**src/rtl/left_register_pkg.sv**
```systemverilog
// Shared types for the sender-side elastic register.
// Output-stage state encoding and counter width.
package left_register_pkg;

   typedef enum logic {
      OUT_EMPTY,
      OUT_FULL
   } out_state_e;

   localparam int SENT_CNT_W = 16;

endpackage

```
**src/rtl/left_fifo_mem.sv**
```systemverilog
// Circular storage FIFO behind the output register.
// Head/tail wrap naturally; count tracks occupancy.
import left_register_pkg::*;

module left_fifo_mem #(
   parameter int DW    = 16,
   parameter int DEPTH = 4,
   parameter int CW    = $clog2(DEPTH + 1)
) (
   input  logic          clk,
   input  logic          rst,
   input  logic          push,
   input  logic [DW-1:0] din,
   input  logic          pop,
   output logic [DW-1:0] dout,
   output logic [CW-1:0] count
);

   localparam int PW = $clog2(DEPTH);

   logic [DW-1:0] mem [DEPTH];
   logic [PW-1:0] head;
   logic [PW-1:0] tail;

   assign dout = mem[head];

   always_ff @(posedge clk) begin
      if (push) mem[tail] <= din;
   end

   always_ff @(posedge clk) begin
      if (!rst) begin
         head  <= '0;
         tail  <= '0;
         count <= '0;
      end else begin
         if (push) tail <= tail + PW'(1);
         if (pop)  head <= head + PW'(1);
         unique case ({push, pop})
            2'b10:   count <= count + CW'(1);
            2'b01:   count <= count - CW'(1);
            default: count <= count;
         endcase
      end
   end

endmodule

```
**src/rtl/left_register.sv**
```systemverilog
// Sender-side elastic register: FIFO plus registered output stage,
// driving the valid/ready link and counting completed transfers.
import left_register_pkg::*;

module left_register #(
   parameter int DW_left    = 16,
   parameter int DEPTH_left = 4
) (
   input  logic                              clk,
   input  logic                              rst,
   input  logic [DW_left-1:0]                din_i,
   input  logic                              valid_i,
   output logic                              ready_o,
   output logic [DW_left-1:0]                data_left,
   output logic                              vld_left,
   input  logic                              rdy_left,
   output logic [$clog2(DEPTH_left+2)-1:0]   level_o,
   output logic [SENT_CNT_W-1:0]             sent_cnt_o
);

   localparam int CW = $clog2(DEPTH_left + 1);
   localparam int LW = $clog2(DEPTH_left + 2);

   out_state_e        state;
   out_state_e        state_nxt;
   logic [CW-1:0]     fifo_count;
   logic [DW_left-1:0] fifo_dout;
   logic [DW_left-1:0] data_q;
   logic [LW-1:0]     level_q;
   logic [SENT_CNT_W-1:0] sent_q;
   logic              accept;
   logic              send;
   logic              fifo_ne;
   logic              load_en;
   logic              pop;
   logic              bypass;
   logic              push;

   // ready depends only on the FIFO count flops, never on rdy_left
   assign ready_o    = (fifo_count < CW'(DEPTH_left)) && rst;
   assign vld_left   = (state == OUT_FULL);
   assign data_left  = data_q;
   assign level_o    = level_q;
   assign sent_cnt_o = sent_q;

   assign accept  = valid_i && ready_o;
   assign send    = vld_left && rdy_left;
   assign fifo_ne = (fifo_count != '0);
   assign load_en = (state == OUT_EMPTY) || send;
   assign pop     = load_en && fifo_ne;
   assign bypass  = load_en && !fifo_ne && accept;
   assign push    = accept && !bypass;

   left_fifo_mem #(
      .DW    (DW_left),
      .DEPTH (DEPTH_left),
      .CW    (CW)
   ) u_fifo (
      .clk   (clk),
      .rst   (rst),
      .push  (push),
      .din   (din_i),
      .pop   (pop),
      .dout  (fifo_dout),
      .count (fifo_count)
   );

   always_comb begin
      state_nxt = state;
      unique case (state)
         OUT_EMPTY: if (accept || fifo_ne) state_nxt = OUT_FULL;
         OUT_FULL:  if (send && !fifo_ne && !accept) state_nxt = OUT_EMPTY;
         default:   state_nxt = OUT_EMPTY;
      endcase
   end

   always_ff @(posedge clk) begin
      if (!rst) begin
         state   <= OUT_EMPTY;
         data_q  <= '0;
         level_q <= '0;
         sent_q  <= '0;
      end else begin
         state <= state_nxt;
         if (pop)         data_q <= fifo_dout;
         else if (bypass) data_q <= din_i;
         unique case ({accept, send})
            2'b10:   level_q <= level_q + LW'(1);
            2'b01:   level_q <= level_q - LW'(1);
            default: level_q <= level_q;
         endcase
         if (send) sent_q <= sent_q + SENT_CNT_W'(1);
      end
   end

endmodule

```
**config.mk**
```make
export PLATFORM = ihp-sg13g2
export DESIGN_NAME = left_register
export DESIGN_NICKNAME = d
export VERILOG_FILES = /design/src/rtl/left_register_pkg.sv /design/src/rtl/left_fifo_mem.sv /design/src/rtl/left_register.sv
export SDC_FILE = /design/constraint.sdc
export NUM_CORES = 1
export LEC_CHECK = 0
export BUFFER_PORTS_ARGS = -buffer_cell sg13g2_buf_2
export CORE_ASPECT_RATIO = 1.1
export CORE_MARGIN = 22
export CORE_UTILIZATION = 40
export CTS_CLUSTER_SIZE = 4
export DETAILED_ROUTE_END_ITERATION = 16
export PLACE_DENSITY = 0.67
export SYNTH_ARGS = -nofsm -noshare
export SYNTH_HDL_FRONTEND = slang
export SYNTH_HIERARCHICAL = 1
export SYNTH_SLANG_ARGS = --single-unit
```
**constraint.sdc**
```tcl
create_clock -name clk -period 1.75 [get_ports clk]
set_input_delay 0.2625 -clock clk [delete_from_list [all_inputs] [get_ports clk]]
set_output_delay 0.2625 -clock clk [all_outputs]
set_load 0.02 [all_outputs]
```
==> impl_table.tex, run 1 <==
\begin{tabular}{lr}
\hline
Metric & Value \\
\hline
\multicolumn{2}{l}{\textbf{STA}} \\
Upper clock frequency limit & 0.7156 GHz \\
Count of final setup violators & 0 \\
Final min period & 1.397 ns \\
Final critical-path share of the clock period & roughly four fifths \\
Worst Max-Slew Pin Slew & 0.3402 ns \\
Setup\_tns & 0 ns \\
Max-slew violation count & 0 \\
Count of endpoints failing hold in the final timing report & 0 \\
Max-fanout violation count & 1 \\
Slew headroom & 86.43\% \\
Final worst clock skew & 0.003912 ns \\
Hold Worst Slack & 0.1737 ns \\
Setup repair after global routing missed its margin & false \\
\multicolumn{2}{l}{\textbf{Yosys}} \\
Area fraction in and, or, nand and nor cells after synthesis & between 10\% and 20\% \\
Distinct cell type count after synthesis & 36 \\
Dominant combinational cell family by area after synthesis & multiplexers \\
Total number of yosys warnings & 4 \\
Synthesized-area fraction occupied by xor and xnor cells & 3.095\% \\
Post-synthesis average cell area & 23.33 um2 \\
Number of flip-flops and latches in the synthesized netlist & 109 \\
Post-synth top area share & 56.94\% \\
Post-synthesis compound-gate area fraction & 5.881\% \\
Flip-flop cell with the highest count after synthesis & sg13g2\_dfrbpq\_1 \\
Multiplexer share of the synthesized area & 19.79\% \\
Most area-consuming cells after synthesis & sg13g2\_dfrbpq\_1 (57\%), sg13g2\_mux2\_1 (12\%), sg13g2\_mux4\_1 (6.5\%) \\
Proportion of synthesized chip area in sequential cells & around 57\% \\
Post-synthesis instance area & 9379 um2 \\
Biggest area consumer among synthesized cells & sg13g2\_dfrbpq\_1 \\
Synthesized instance count & 402 \\
\multicolumn{2}{l}{\textbf{CTS}} \\
Root buf cell & sg13g2\_buf\_8 \\
CTS sink cnt & about 110 \\
Cts bufs inserted & 17 \\
Maximum buffer depth of the clock tree & 2 \\
CTS H-tree depth & 4 \\
Hold buffer count at cts & 0 \\
Clock slew at the register clock pins of the worst setup and hold paths & 0.03 ns \\
Clock latency of the later-clocked register in the worst-skew pair & 0.30 ns \\
Clock tree from TritonCTS & built \\
Number of buffers inserted to repair setup after CTS & 0 \\
Post-cts resize count & 0 \\
\multicolumn{2}{l}{\textbf{Detailed routing}} \\
Final Routed Wirelength & 16.38 mm \\
Post-DR wirelength/cell & 27.48 um \\
Total iterations of the first detailed-routing run & 4 \\
Residual DRC count & 0 \\
Initial DRC count & 146 \\
Post-detailed-route count of antenna-violating nets & 0 \\
DR vias/cell & 5.668 \\
Via count of the routed design & 3,378 \\
\multicolumn{2}{l}{\textbf{Floorplanning}} \\
Initial standard-cell utilization of the core & around 41\% \\
Die outline area & between 30,000 and 40,000 um2 \\
Number of well-tap cells placed & 0 \\
Die Wd & 190.0 um \\
Floorplan row count & 42 \\
Die Y & 204.6 um \\
Floorplan core area & 23,090 um2 \\
Ports placed on the boundary & 57 \\
\multicolumn{2}{l}{\textbf{Placed design}} \\
Port Buffer Count & 56 \\
Routability congestion estimate & $\sim$0.52 \\
Half-perimeter wire length after placement & 12.53 mm \\
Instance count after placement with tap cells included & roughly 580 \\
\multicolumn{2}{l}{\textbf{Pwr}} \\
LEAKAGE & 795.8 nW \\
Maximum vdd drop & 10,920 uV \\
Power density over cell area & 716.8 nW/um2 \\
Overall power after layout & about 8.2 mW \\
Internal cell power & $\sim$6.5 mW \\
Power share of the combinational group & 19.7\% \\
Proportion of power drawn by flip-flops and latches & $\sim$55\% \\
Sw Share & 20.62\% \\
Net switching power of the design & $\sim$1.7 mW \\
Clock group share of total power & 25.5\% \\
\multicolumn{2}{l}{\textbf{Setup path}} \\
Worst setup path category & reg -> reg \\
Startpoint class of the critical path & register \\
Critical path, cell by cell & nor3\_1 -> a21oi\_1 -> buf\_2 -> nand3\_1 -> buf\_1 -> mux2\_1 \\
Max stage delay cell, worst path & sg13g2\_buf\_1 \\
Critical Path AT & 1.58 ns \\
Largest incremental delay on the critical path & 0.26 ns \\
CP required & 1.93 ns \\
Crit path max fanout & 8 \\
Crit path capture type & register \\
\multicolumn{2}{l}{\textbf{Global routing}} \\
Initial antenna violation count & 0 \\
Leftover overflow at the end of global routing & 0 \\
Aggregate global-route resource usage & 5.844\% \\
Maximum number of pins on one net before global-route repair & 17 \\
Number of global-route vias before repair & 3,595 \\
Wire length of the first global-routing pass & 25.29 mm \\
\multicolumn{2}{l}{\textbf{Layout}} \\
Final Net Count & around 600 \\
Final Core Density & 49.36\% \\
Growth of design area from synthesis to finish & 21.51\% \\
Fraction of layout cells with a size suffix above 1 & between 10\% and 20\% \\
Number of filler cells placed in the layout & 1,297 \\
Inserted Diodes & 0 \\
Number of standard cells in the layout, taps in and fillers out & a little under 600 \\
\multicolumn{2}{l}{\textbf{Min path}} \\
Worst hold path class & in -> reg \\
\multicolumn{2}{l}{\textbf{Outcome}} \\
Outcome & finished with violations \\
Violations in the final reports & fanout limit \\
\multicolumn{2}{l}{\textbf{Run}} \\
Maximum Capacitance Violations & 0 \\
\hline
\end{tabular}
## cells by family after synthesis
| logic type | count (synthesis) |
|---|---|
| flops | 109 |
| compound gates | 59 |
| simple gates | 97 |
| buf+inv | 31 |
| mux | 84 |
| other cells | 2 |
| xor+xnor | 20 |
## flip-flops by register name (all words and copies together) (netlist names), named ones only
register and cells:
u_fifo/tail 2, vld_left 1, u_fifo/head 2, u_fifo/count 3
level_o 3, sent_cnt_o 16, data_left 16, u_fifo/mem 64
## placed cells by master (no fill, tap or decap), types with 17 or more instances in the layout
cell and n:
sg13g2_a21oi_1 20, sg13g2_buf_1 32, sg13g2_buf_2 60, sg13g2_dfrbpq_1 109, sg13g2_mux2_1 61, sg13g2_nor2_1 19, sg13g2_o21ai_1 34, sg13g2_or3_1 17
sg13g2_tiehi 109
## path summary, 6_finish.rpt
path	from	endpoint	slack (ns)	cells after the start
worst max register to register	u_fifo/count[2]	u_fifo/mem[3][5]	0.35	6
worst min register to register	data_left[0]	data_left[0]	0.31	1
worst min-delay path	rst	sent_cnt_o[13]	0.17	3
worst max-delay path	u_fifo/count[2]	u_fifo/mem[3][5]	0.35	6
## per-layer routing
metal   GRT usage [%]  routed length (um)
Metal2          15.33                9493
Metal3          8.801                6777
Metal4              0                 110
Metal5              0                   0
## cell usage after synthesis, types with 3 or more instances
library cell / count
sg13g2_a21o_1: 4
sg13g2_a21oi_1: 20
sg13g2_and2_1: 11
sg13g2_buf_1: 9
sg13g2_buf_2: 10
sg13g2_buf_8: 3
sg13g2_dfrbpq_1: 109
sg13g2_inv_1: 5
sg13g2_mux2_1: 61
sg13g2_mux2_2: 7
sg13g2_mux4_1: 16
sg13g2_nand2_1: 9
sg13g2_nand3_1: 6
sg13g2_nand4_1: 16
sg13g2_nor2_1: 19
sg13g2_nor2b_1: 5
sg13g2_o21ai_1: 34
sg13g2_or3_1: 17
sg13g2_xnor2_1: 8
sg13g2_xor2_1: 12
## stage by stage
| step | worst slack, ns | cell area (um2) |
|---|---|---|
| 2_1_floorplan | 0.2261 | 10160 |
| 3_3_place_gp | 0.2032 | 10630 |
| 3_5_place_dp | 0.1589 | 10630 |
| 4_1_cts | 0.3396 | 11400 |
| 5_1_grt | 0.2186 | 11400 |
| 6_report | 0.3527 | 11400 |
## power groups by stage
stage	clock network, mW	registers (mW)	logic, mW
floorplan	0	4.50	1.18
global placement	0	4.50	1.59
detailed placement	0	4.52	1.62
CTS	2.12	4.49	1.63
global route	2.21	4.54	1.74
finish	2.08	4.48	1.61
## critical path, delay by kind of cell (launching register included)
kind,cells,cell delay (ns)
flip-flops,1,0.21
AND/OR/NAND/NOR,2,0.31
AO/OA/AOI/OAI,1,0.11
buffers and inverters,2,0.42
multiplexers,1,0.23
## cell type report
type / count / area (um2) / share of cell area, %
sequential: 109 / 5340 / 46.86
multi-input combinational: 260 / 3678 / 32.27
tie: 109 / 791.1 / 6.942
timing repair buffer: 92 / 776.6 / 6.814
clock buffer: 17 / 749.3 / 6.575
inverter: 6 / 45.36 / 0.3980
clock inverter: 3 / 16.33 / 0.1433
Power figures use the tool's default switching activity.
==> run 2: changes to the inputs <==
Clock period 1.75 ns to 1.4 ns, I/O delays scaled along.
==> run 2 against run 1 <==
  * The run still ends with fanout limit unresolved
  * Fmax grew 10%
  * Die area is the same
  * Routed wire length grew 1.3%
  * Register-to-register slack lost 0.22 ns
  * Highest routed layer is now Metal5
==> impl_table.tex, run 2 (synthesis gave the netlist of run 1 again) <==
\begin{tabular}{lr}
\hline
Metric & Value \\
\hline
\multicolumn{2}{l}{\textbf{Layout}} \\
Inserted Diodes & 0 (unchanged) \\
Final Core Density & 50.09\% (+0.73 points) \\
Most frequent cells in the layout & sg13g2\_dfrbpq\_1 (109), sg13g2\_tiehi (109), sg13g2\_buf\_2 (65) \\
Final Net Count & 623 (+1.3\%) \\
Post-route cell area & 11,570 um2 (+1.5\%) \\
Growth of design area from synthesis to finish & 23.31\% \\
Most flop-heavy register & u\_fifo/mem \\
Fraction of layout cells with a size suffix above 1 & 17.22\% (+2.0 points) \\
Number of filler cells placed in the layout & 1,256 (-3.2\%) \\
Number of flip-flops in the largest register & 64 (unchanged) \\
\multicolumn{2}{l}{\textbf{Setup path}} \\
Critical Path AT & 1.44 ns (-0.14 ns) \\
Crit path max fanout & 7 (-1) \\
Crit path capture type & register \\
Startpoint class of the critical path & register \\
Largest incremental delay on the critical path & 0.24 ns (-0.02 ns) \\
Max stage delay cell, worst path & sg13g2\_buf\_1 \\
Critical path, cell by cell & nand3b\_1 -> a21oi\_2 -> buf\_8 -> inv\_8 -> nor3\_2 -> buf\_1 -> mux2\_2 \\
Worst setup path category & reg -> reg \\
CP required & 1.58 ns (-0.35 ns) \\
\multicolumn{2}{l}{\textbf{STA}} \\
Max-fanout violation count & 1 (unchanged) \\
Final worst clock skew & 0.01520 ns (+0.01129 ns) \\
Slew headroom & 88.23\% (+1.8 points) \\
Max-slew violation count & 0 (unchanged) \\
Count of endpoints failing hold in the final timing report & 0 (unchanged) \\
Upper clock frequency limit & 0.7891 GHz (+10\%) \\
Setup repair after global routing missed its margin & false \\
Setup\_tns & 0 ns (unchanged) \\
Final critical-path share of the clock period & 90.52\% (+11 points) \\
Final min period & 1.267 ns (-0.1300 ns) \\
Count of final setup violators & 0 (unchanged) \\
Worst Max-Slew Pin Slew & 0.2951 ns (-0.04511 ns) \\
\multicolumn{2}{l}{\textbf{CTS}} \\
Clock latency of the later-clocked register in the worst-skew pair & 0.31 ns (about the same) \\
CTS sink cnt & 109 (unchanged) \\
Cts bufs inserted & 17 (unchanged) \\
Clock slew at the register clock pins of the worst setup and hold paths & 0.03 ns (about the same) \\
Maximum buffer depth of the clock tree & 2 (unchanged) \\
CTS H-tree depth & 4 (unchanged) \\
Root buf cell & sg13g2\_buf\_8 \\
Clock tree from TritonCTS & built \\
Hold buffer count at cts & 0 (unchanged) \\
\multicolumn{2}{l}{\textbf{Floorplanning}} \\
Floorplan row count & 42 (unchanged) \\
Die outline area & 38,870 um2 (unchanged) \\
Initial standard-cell utilization of the core & 40.62\% (unchanged) \\
Floorplan core area & 23,090 um2 (unchanged) \\
Ports placed on the boundary & 57 (unchanged) \\
Die Y & 204.6 um (unchanged) \\
Die Wd & 190.0 um (unchanged) \\
Number of well-tap cells placed & 0 (unchanged) \\
\multicolumn{2}{l}{\textbf{Global routing}} \\
Number of global-route vias before repair & 3,715 (+3.3\%) \\
Maximum number of pins on one net before global-route repair & 17 (unchanged) \\
Wire length of the first global-routing pass & 25.60 mm (+1.3\%) \\
Leftover overflow at the end of global routing & 0 (unchanged) \\
Aggregate global-route resource usage & 5.927\% (+0.083 points) \\
Initial antenna violation count & 0 (unchanged) \\
\multicolumn{2}{l}{\textbf{Placed design}} \\
Cell area after placement & 10,770 um2 (+1.3\%) \\
Routability congestion estimate & 0.5274 (+0.92\%) \\
Port Buffer Count & 56 (unchanged) \\
Half-perimeter wire length after placement & 12.53 mm (about the same) \\
\multicolumn{2}{l}{\textbf{Detailed routing}} \\
Post-detailed-route count of antenna-violating nets & 0 (unchanged) \\
Total iterations of the first detailed-routing run & 4 (unchanged) \\
Final Routed Wirelength & 16.59 mm (+1.3\%) \\
Post-DR wirelength/cell & 27.46 um (about the same) \\
Via count of the routed design & 3,511 (+3.9\%) \\
Metal3 Wirelength & 6.959 mm (+2.7\%) \\
DR WL Metal4 & 264 um (+140\%) \\
Initial DRC count & 176 (+21\%) \\
Metal2 wire length & 9.352 mm (-1.5\%) \\
Residual DRC count & 0 (unchanged) \\
DR vias/cell & 5.813 (+2.6\%) \\
\multicolumn{2}{l}{\textbf{Outcome}} \\
Violations in the final reports & fanout limit \\
Outcome & finished with violations \\
\multicolumn{2}{l}{\textbf{Pwr}} \\
Overall power after layout & 10.31 mW (+26\%) \\
Maximum vdd drop & 8529 uV (-22\%) \\
Power density over cell area & 891.8 nW/um2 (+24\%) \\
LEAKAGE & 795.7 nW (about the same) \\
\multicolumn{2}{l}{\textbf{Run}} \\
Maximum Capacitance Violations & 0 (unchanged) \\
\multicolumn{2}{l}{\textbf{Min path}} \\
Worst hold path class & in -> reg \\
\hline
\end{tabular}
==> run 2: cell types whose count changed in the layout (fill, tap and decap cells not counted) <==
cell            delta
sg13g2_a21oi_1     -1
sg13g2_buf_1       -4
sg13g2_buf_2       +5
sg13g2_buf_8       +5
sg13g2_buf_4       +2
sg13g2_a21oi_2     +1
==> run 2: final timing paths <==
kind                                      start                to  slack [ns]  cells past startpoint
worst min register to register     data_left[0]      data_left[0]        0.31                      1
worst min-delay path                   din_i[5]  u_fifo/mem[2][5]        0.13                      2
worst max-delay path            u_fifo/count[2]  u_fifo/mem[0][0]        0.13                      7
worst max register to register  u_fifo/count[2]  u_fifo/mem[0][0]        0.13                      7
==> run 2: report_power, final <==
group	switching [mW]	internal (mW)
clock network	0.875	1.72
logic	0.915	1.19
registers	0.337	5.27
total	2.13	8.19
==> run 2: critical path: cells and delay by family (launching register included) <==
| kind | cells | cell delay (ns) |
|---|---|---|
| DFF | 1 | 0.21 |
| buffers and inverters | 3 | 0.36 |
| AOI/OAI and AO/OA | 1 | 0.10 |
| and+or+nand+nor | 2 | 0.23 |
| muxes | 1 | 0.23 |
==> run 2: metal layers <==
layer | share of wire [%] | vias to the layer above | global-route usage (%)
Metal5 | 0.066 | - | 0
Metal1 | - | 1855 | -
Metal3 | 42 | 65 | 8.747
Metal2 | 56 | 1588 | 15.71
Metal4 | 1.6 | 3 | 0.06940
==> run 2: layout make-up <==
cell class | count | area (um2) | area share [%]
clock buffers | 17 | 749.3 | 6.479
tie cells | 109 | 791.1 | 6.840
multi-input cells | 260 | 3683 | 31.85
clock inverters | 3 | 16.33 | 0.1412
flip-flops and latches | 109 | 5340 | 46.17
repair buffers | 100 | 939.9 | 8.127
inverters | 6 | 45.36 | 0.3922
==> run 2: timing repair <==
action / in CTS / in global routing
setup buffers: 0 / 2
gates resized for setup: 0 / 1
setup endpoints to repair: 0 / 14
hold endpoints to repair: 0 / 0
==> run 2: per-stage QoR <==
stage / instances / setup WS [ns] / hold WS (ns)
after global routing: 604 / 0.03792 / 0.08173
final: 604 / 0.1327 / 0.1303
after detailed placement: 582 / 0.008677 / 0.3059
after CTS: 602 / 0.03985 / 0.1180
after global placement: 582 / 0.03133 / 0.3031
after floorplan: 509 / 0.003839 / 0.2985
==> run 3: changes to the inputs <==
Settings changed: CTS_CLUSTER_SIZE 4 to not set, MAX_ROUTING_LAYER set to Metal4.
==> run 3 against run 2 <==
  * The flow still finishes with violations (fanout limit)
  * Count of clock-buffer cells in the layout unchanged
  * Cell area unchanged
  * Final cell count unchanged
  * Register-to-register slack about the same
  * Global-route usage increased by 2.3 points
  * Critical endpoint unchanged
  * Largest cell class unchanged
==> impl_table.tex, run 3 (synthesis gave the netlist of run 1 again) <==
\begin{tabular}{lr}
\hline
Metric & Value \\
\hline
\multicolumn{2}{l}{\textbf{Pwr}} \\
LEAKAGE & 795.7 nW (unchanged) \\
Power share of the combinational group & 20.5\% (about the same) \\
Proportion of power drawn by flip-flops and latches & 54.4\% (about the same) \\
Sw Share & 20.63\% (about the same) \\
Net switching power of the design & 2.128 mW (about the same) \\
Clock group share of total power & 25.1\% (about the same) \\
Maximum vdd drop & 8526 uV (about the same) \\
Internal cell power & 8.186 mW (about the same) \\
Power density over cell area & 891.9 nW/um2 (about the same) \\
\multicolumn{2}{l}{\textbf{Run}} \\
Maximum Capacitance Violations & 0 (unchanged) \\
\multicolumn{2}{l}{\textbf{Placed design}} \\
Port Buffer Count & 56 (unchanged) \\
Routability congestion estimate & 0.6540 (+24\%) \\
Half-perimeter wire length after placement & 12.53 mm (unchanged) \\
\multicolumn{2}{l}{\textbf{Floorplanning}} \\
Floorplan core area & 23,090 um2 (unchanged) \\
Number of well-tap cells placed & 0 (unchanged) \\
Floorplan row count & 42 (unchanged) \\
Die Wd & 190.0 um (unchanged) \\
Die outline area & 38,870 um2 (unchanged) \\
Initial standard-cell utilization of the core & 40.62\% (unchanged) \\
Die Y & 204.6 um (unchanged) \\
Ports placed on the boundary & 57 (unchanged) \\
\multicolumn{2}{l}{\textbf{Global routing}} \\
Leftover overflow at the end of global routing & 0 (unchanged) \\
Initial antenna violation count & 0 (unchanged) \\
Wire length of the first global-routing pass & 25.66 mm (+0.22\%) \\
Number of global-route vias before repair & 3,721 (+0.16\%) \\
Aggregate global-route resource usage & 8.238\% (+2.3 points) \\
Maximum number of pins on one net before global-route repair & 17 (unchanged) \\
\multicolumn{2}{l}{\textbf{STA}} \\
Final min period & 1.270 ns (+0.002470 ns) \\
Max-fanout violation count & 1 (unchanged) \\
Final worst clock skew & 0.01517 ns (-0.00003110 ns) \\
Setup\_tns & 0 ns (unchanged) \\
Count of final setup violators & 0 (unchanged) \\
Setup repair after global routing missed its margin & false \\
Upper clock frequency limit & 0.7875 GHz (-0.19\%) \\
Max-slew violation count & 0 (unchanged) \\
Slew headroom & 88.09\% (-0.14 points) \\
Count of endpoints failing hold in the final timing report & 0 (unchanged) \\
Worst Max-Slew Pin Slew & 0.2986 ns (+0.003568 ns) \\
Final critical-path share of the clock period & 90.70\% (+0.18 points) \\
Hold Worst Slack & 0.1316 ns (+0.001251 ns) \\
\multicolumn{2}{l}{\textbf{CTS}} \\
Cts bufs inserted & 17 (unchanged) \\
Maximum buffer depth of the clock tree & 2 (unchanged) \\
Clock tree from TritonCTS & built \\
CTS sink cnt & 109 (unchanged) \\
Clock slew at the register clock pins of the worst setup and hold paths & 0.03 ns (about the same) \\
CTS H-tree depth & 4 (unchanged) \\
Clock latency of the later-clocked register in the worst-skew pair & 0.31 ns (about the same) \\
Root buf cell & sg13g2\_buf\_8 \\
\multicolumn{2}{l}{\textbf{Setup path}} \\
Crit path capture type & register \\
Gate family responsible for the most delay along the worst path & buffers and inverters \\
Crit path from & u\_fifo/count[2] \\
Max stage delay cell, worst path & sg13g2\_buf\_1 \\
Crit Reg-Reg Endpoint & u\_fifo/mem[0][0] \\
Crit path max fanout & 7 (unchanged) \\
Worst-case reg-to-reg path depth & 7 (unchanged) \\
Slack of the worst reg-to-reg path & 0.13 ns (about the same) \\
CP required & 1.58 ns (about the same) \\
Critical Path AT & 1.45 ns (about the same) \\
Number of buffer and inverter instances along the worst setup path & 3 (unchanged) \\
Critical path, cell by cell & nand3b\_1 -> a21oi\_2 -> buf\_8 -> inv\_8 -> nor3\_2 -> buf\_1 -> mux2\_2 \\
Worst setup path category & reg -> reg \\
Largest incremental delay on the critical path & 0.24 ns (about the same) \\
Startpoint class of the critical path & register \\
Beginning of the worst register-to-register path & u\_fifo/count[2] \\
\multicolumn{2}{l}{\textbf{Min path}} \\
Endpoint of the worst hold path & u\_fifo/mem[2][5] \\
Start point of the worst min-delay path & din\_i[5] \\
Worst hold path stage count & 2 (unchanged) \\
Worst hold path class & in -> reg \\
\multicolumn{2}{l}{\textbf{Detailed routing}} \\
Residual DRC count & 0 (unchanged) \\
Metal3 Wirelength & 6.974 mm (+0.22\%) \\
DR WL Metal4 & 179 um (-32\%) \\
DR vias/cell & 5.740 (-1.3\%) \\
Metal2 wire length & 9.420 mm (+0.73\%) \\
Via count of the routed design & 3,467 (-1.3\%) \\
Final Routed Wirelength & 16.57 mm (about the same) \\
Initial DRC count & 161 (-8.5\%) \\
Post-detailed-route count of antenna-violating nets & 0 (unchanged) \\
Post-DR wirelength/cell & 27.44 um (about the same) \\
Total iterations of the first detailed-routing run & 4 (unchanged) \\
\multicolumn{2}{l}{\textbf{Layout}} \\
Final Net Count & 623 (unchanged) \\
Fraction of layout cells with a size suffix above 1 & 17.22\% (unchanged) \\
Most flop-heavy register & u\_fifo/mem \\
Number of filler cells placed in the layout & 1,256 (unchanged) \\
Inserted Diodes & 0 (unchanged) \\
Most frequent cells in the layout & sg13g2\_dfrbpq\_1 (109), sg13g2\_tiehi (109), sg13g2\_buf\_2 (65) \\
Number of flip-flops in the largest register & 64 (unchanged) \\
Growth of design area from synthesis to finish & 23.31\% (unchanged) \\
\multicolumn{2}{l}{\textbf{Outcome}} \\
Violations in the final reports & fanout limit \\
Outcome & finished with violations \\
\hline
\end{tabular}
## run 3: area by class of cell
class                      count  area, um2  share of cell area [%]
multi-input combinational    260       3683                   31.85
inverter                       6      45.36                  0.3922
clock inverter                 3      16.33                  0.1412
timing repair buffer         100      939.9                   8.127
sequential                   109       5340                   46.17
tie                          109      791.1                   6.840
clock buffer                  17      749.3                   6.479
## run 3: what timing repair did
| item | 4_1_cts | 5_1_grt |
|---|---|---|
| hold buffers | 0 | 0 |
| gates resized for setup | 0 | 1 |
| endpoints found under the setup margin | 0 | 14 |
| setup buffers | 0 | 2 |
## run 3: stage by stage
| stage | std cells | total power, mW | util (%) | instance area (um2) | worst slack [ns] |
|---|---|---|---|---|---|
| floorplan | 509 | 7.102 | - | 10160 | 0.003839 |
| global placement | 582 | 7.685 | 46.63 | 10770 | 0.03133 |
| detailed placement | 582 | 7.742 | 46.63 | 10770 | 0.008677 |
| CTS | 602 | 10.37 | 49.95 | 11530 | 0.03985 |
| global route | 604 | 10.74 | 50.09 | 11570 | 0.03794 |
| finish | 604 | 10.31 | 50.09 | 11570 | 0.1302 |
## run 3: worst max path at each step
stage / slack (ns) / end / cells after the start
after floorplan: 0.004 / u_fifo/mem[0][10] / 8
after global placement: 0.03 / u_fifo/mem[0][4] / 7
after detailed placement: 0.009 / u_fifo/mem[2][7] / 6
after CTS: 0.04 / u_fifo/mem[2][11] / 5
after global routing: 0.04 / u_fifo/mem[0][0] / 7
final: 0.13 / u_fifo/mem[0][0] / 7
## run 3: worst reg2reg max path, delay by kind of cell (launching register included)
kind / cells / stage delay, ns
AND/OR/NAND/NOR: 2 / 0.23
multiplexers: 1 / 0.24
flip-flops: 1 / 0.21
AO/OA/AOI/OAI: 1 / 0.10
buffers and inverters: 3 / 0.36
## run 3: per-layer routing
metal,vias up,global-route usage (%),part of all wire (%)
Metal2,1578,15.82,57
Metal1,1854,-,-
Metal5,-,-,0
Metal4,0,0.06940,1.1
Metal3,35,8.685,42
## run 3: power groups by stage
| stage | registers [mW] | clock network (mW) | logic [mW] |
|---|---|---|---|
| after floorplan | 5.63 | 0 | 1.47 |
| after global placement | 5.63 | 0 | 2.06 |
| after detailed placement | 5.65 | 0 | 2.09 |
| after CTS | 5.62 | 2.63 | 2.11 |
| after global routing | 5.68 | 2.76 | 2.30 |
| final | 5.61 | 2.59 | 2.11 |
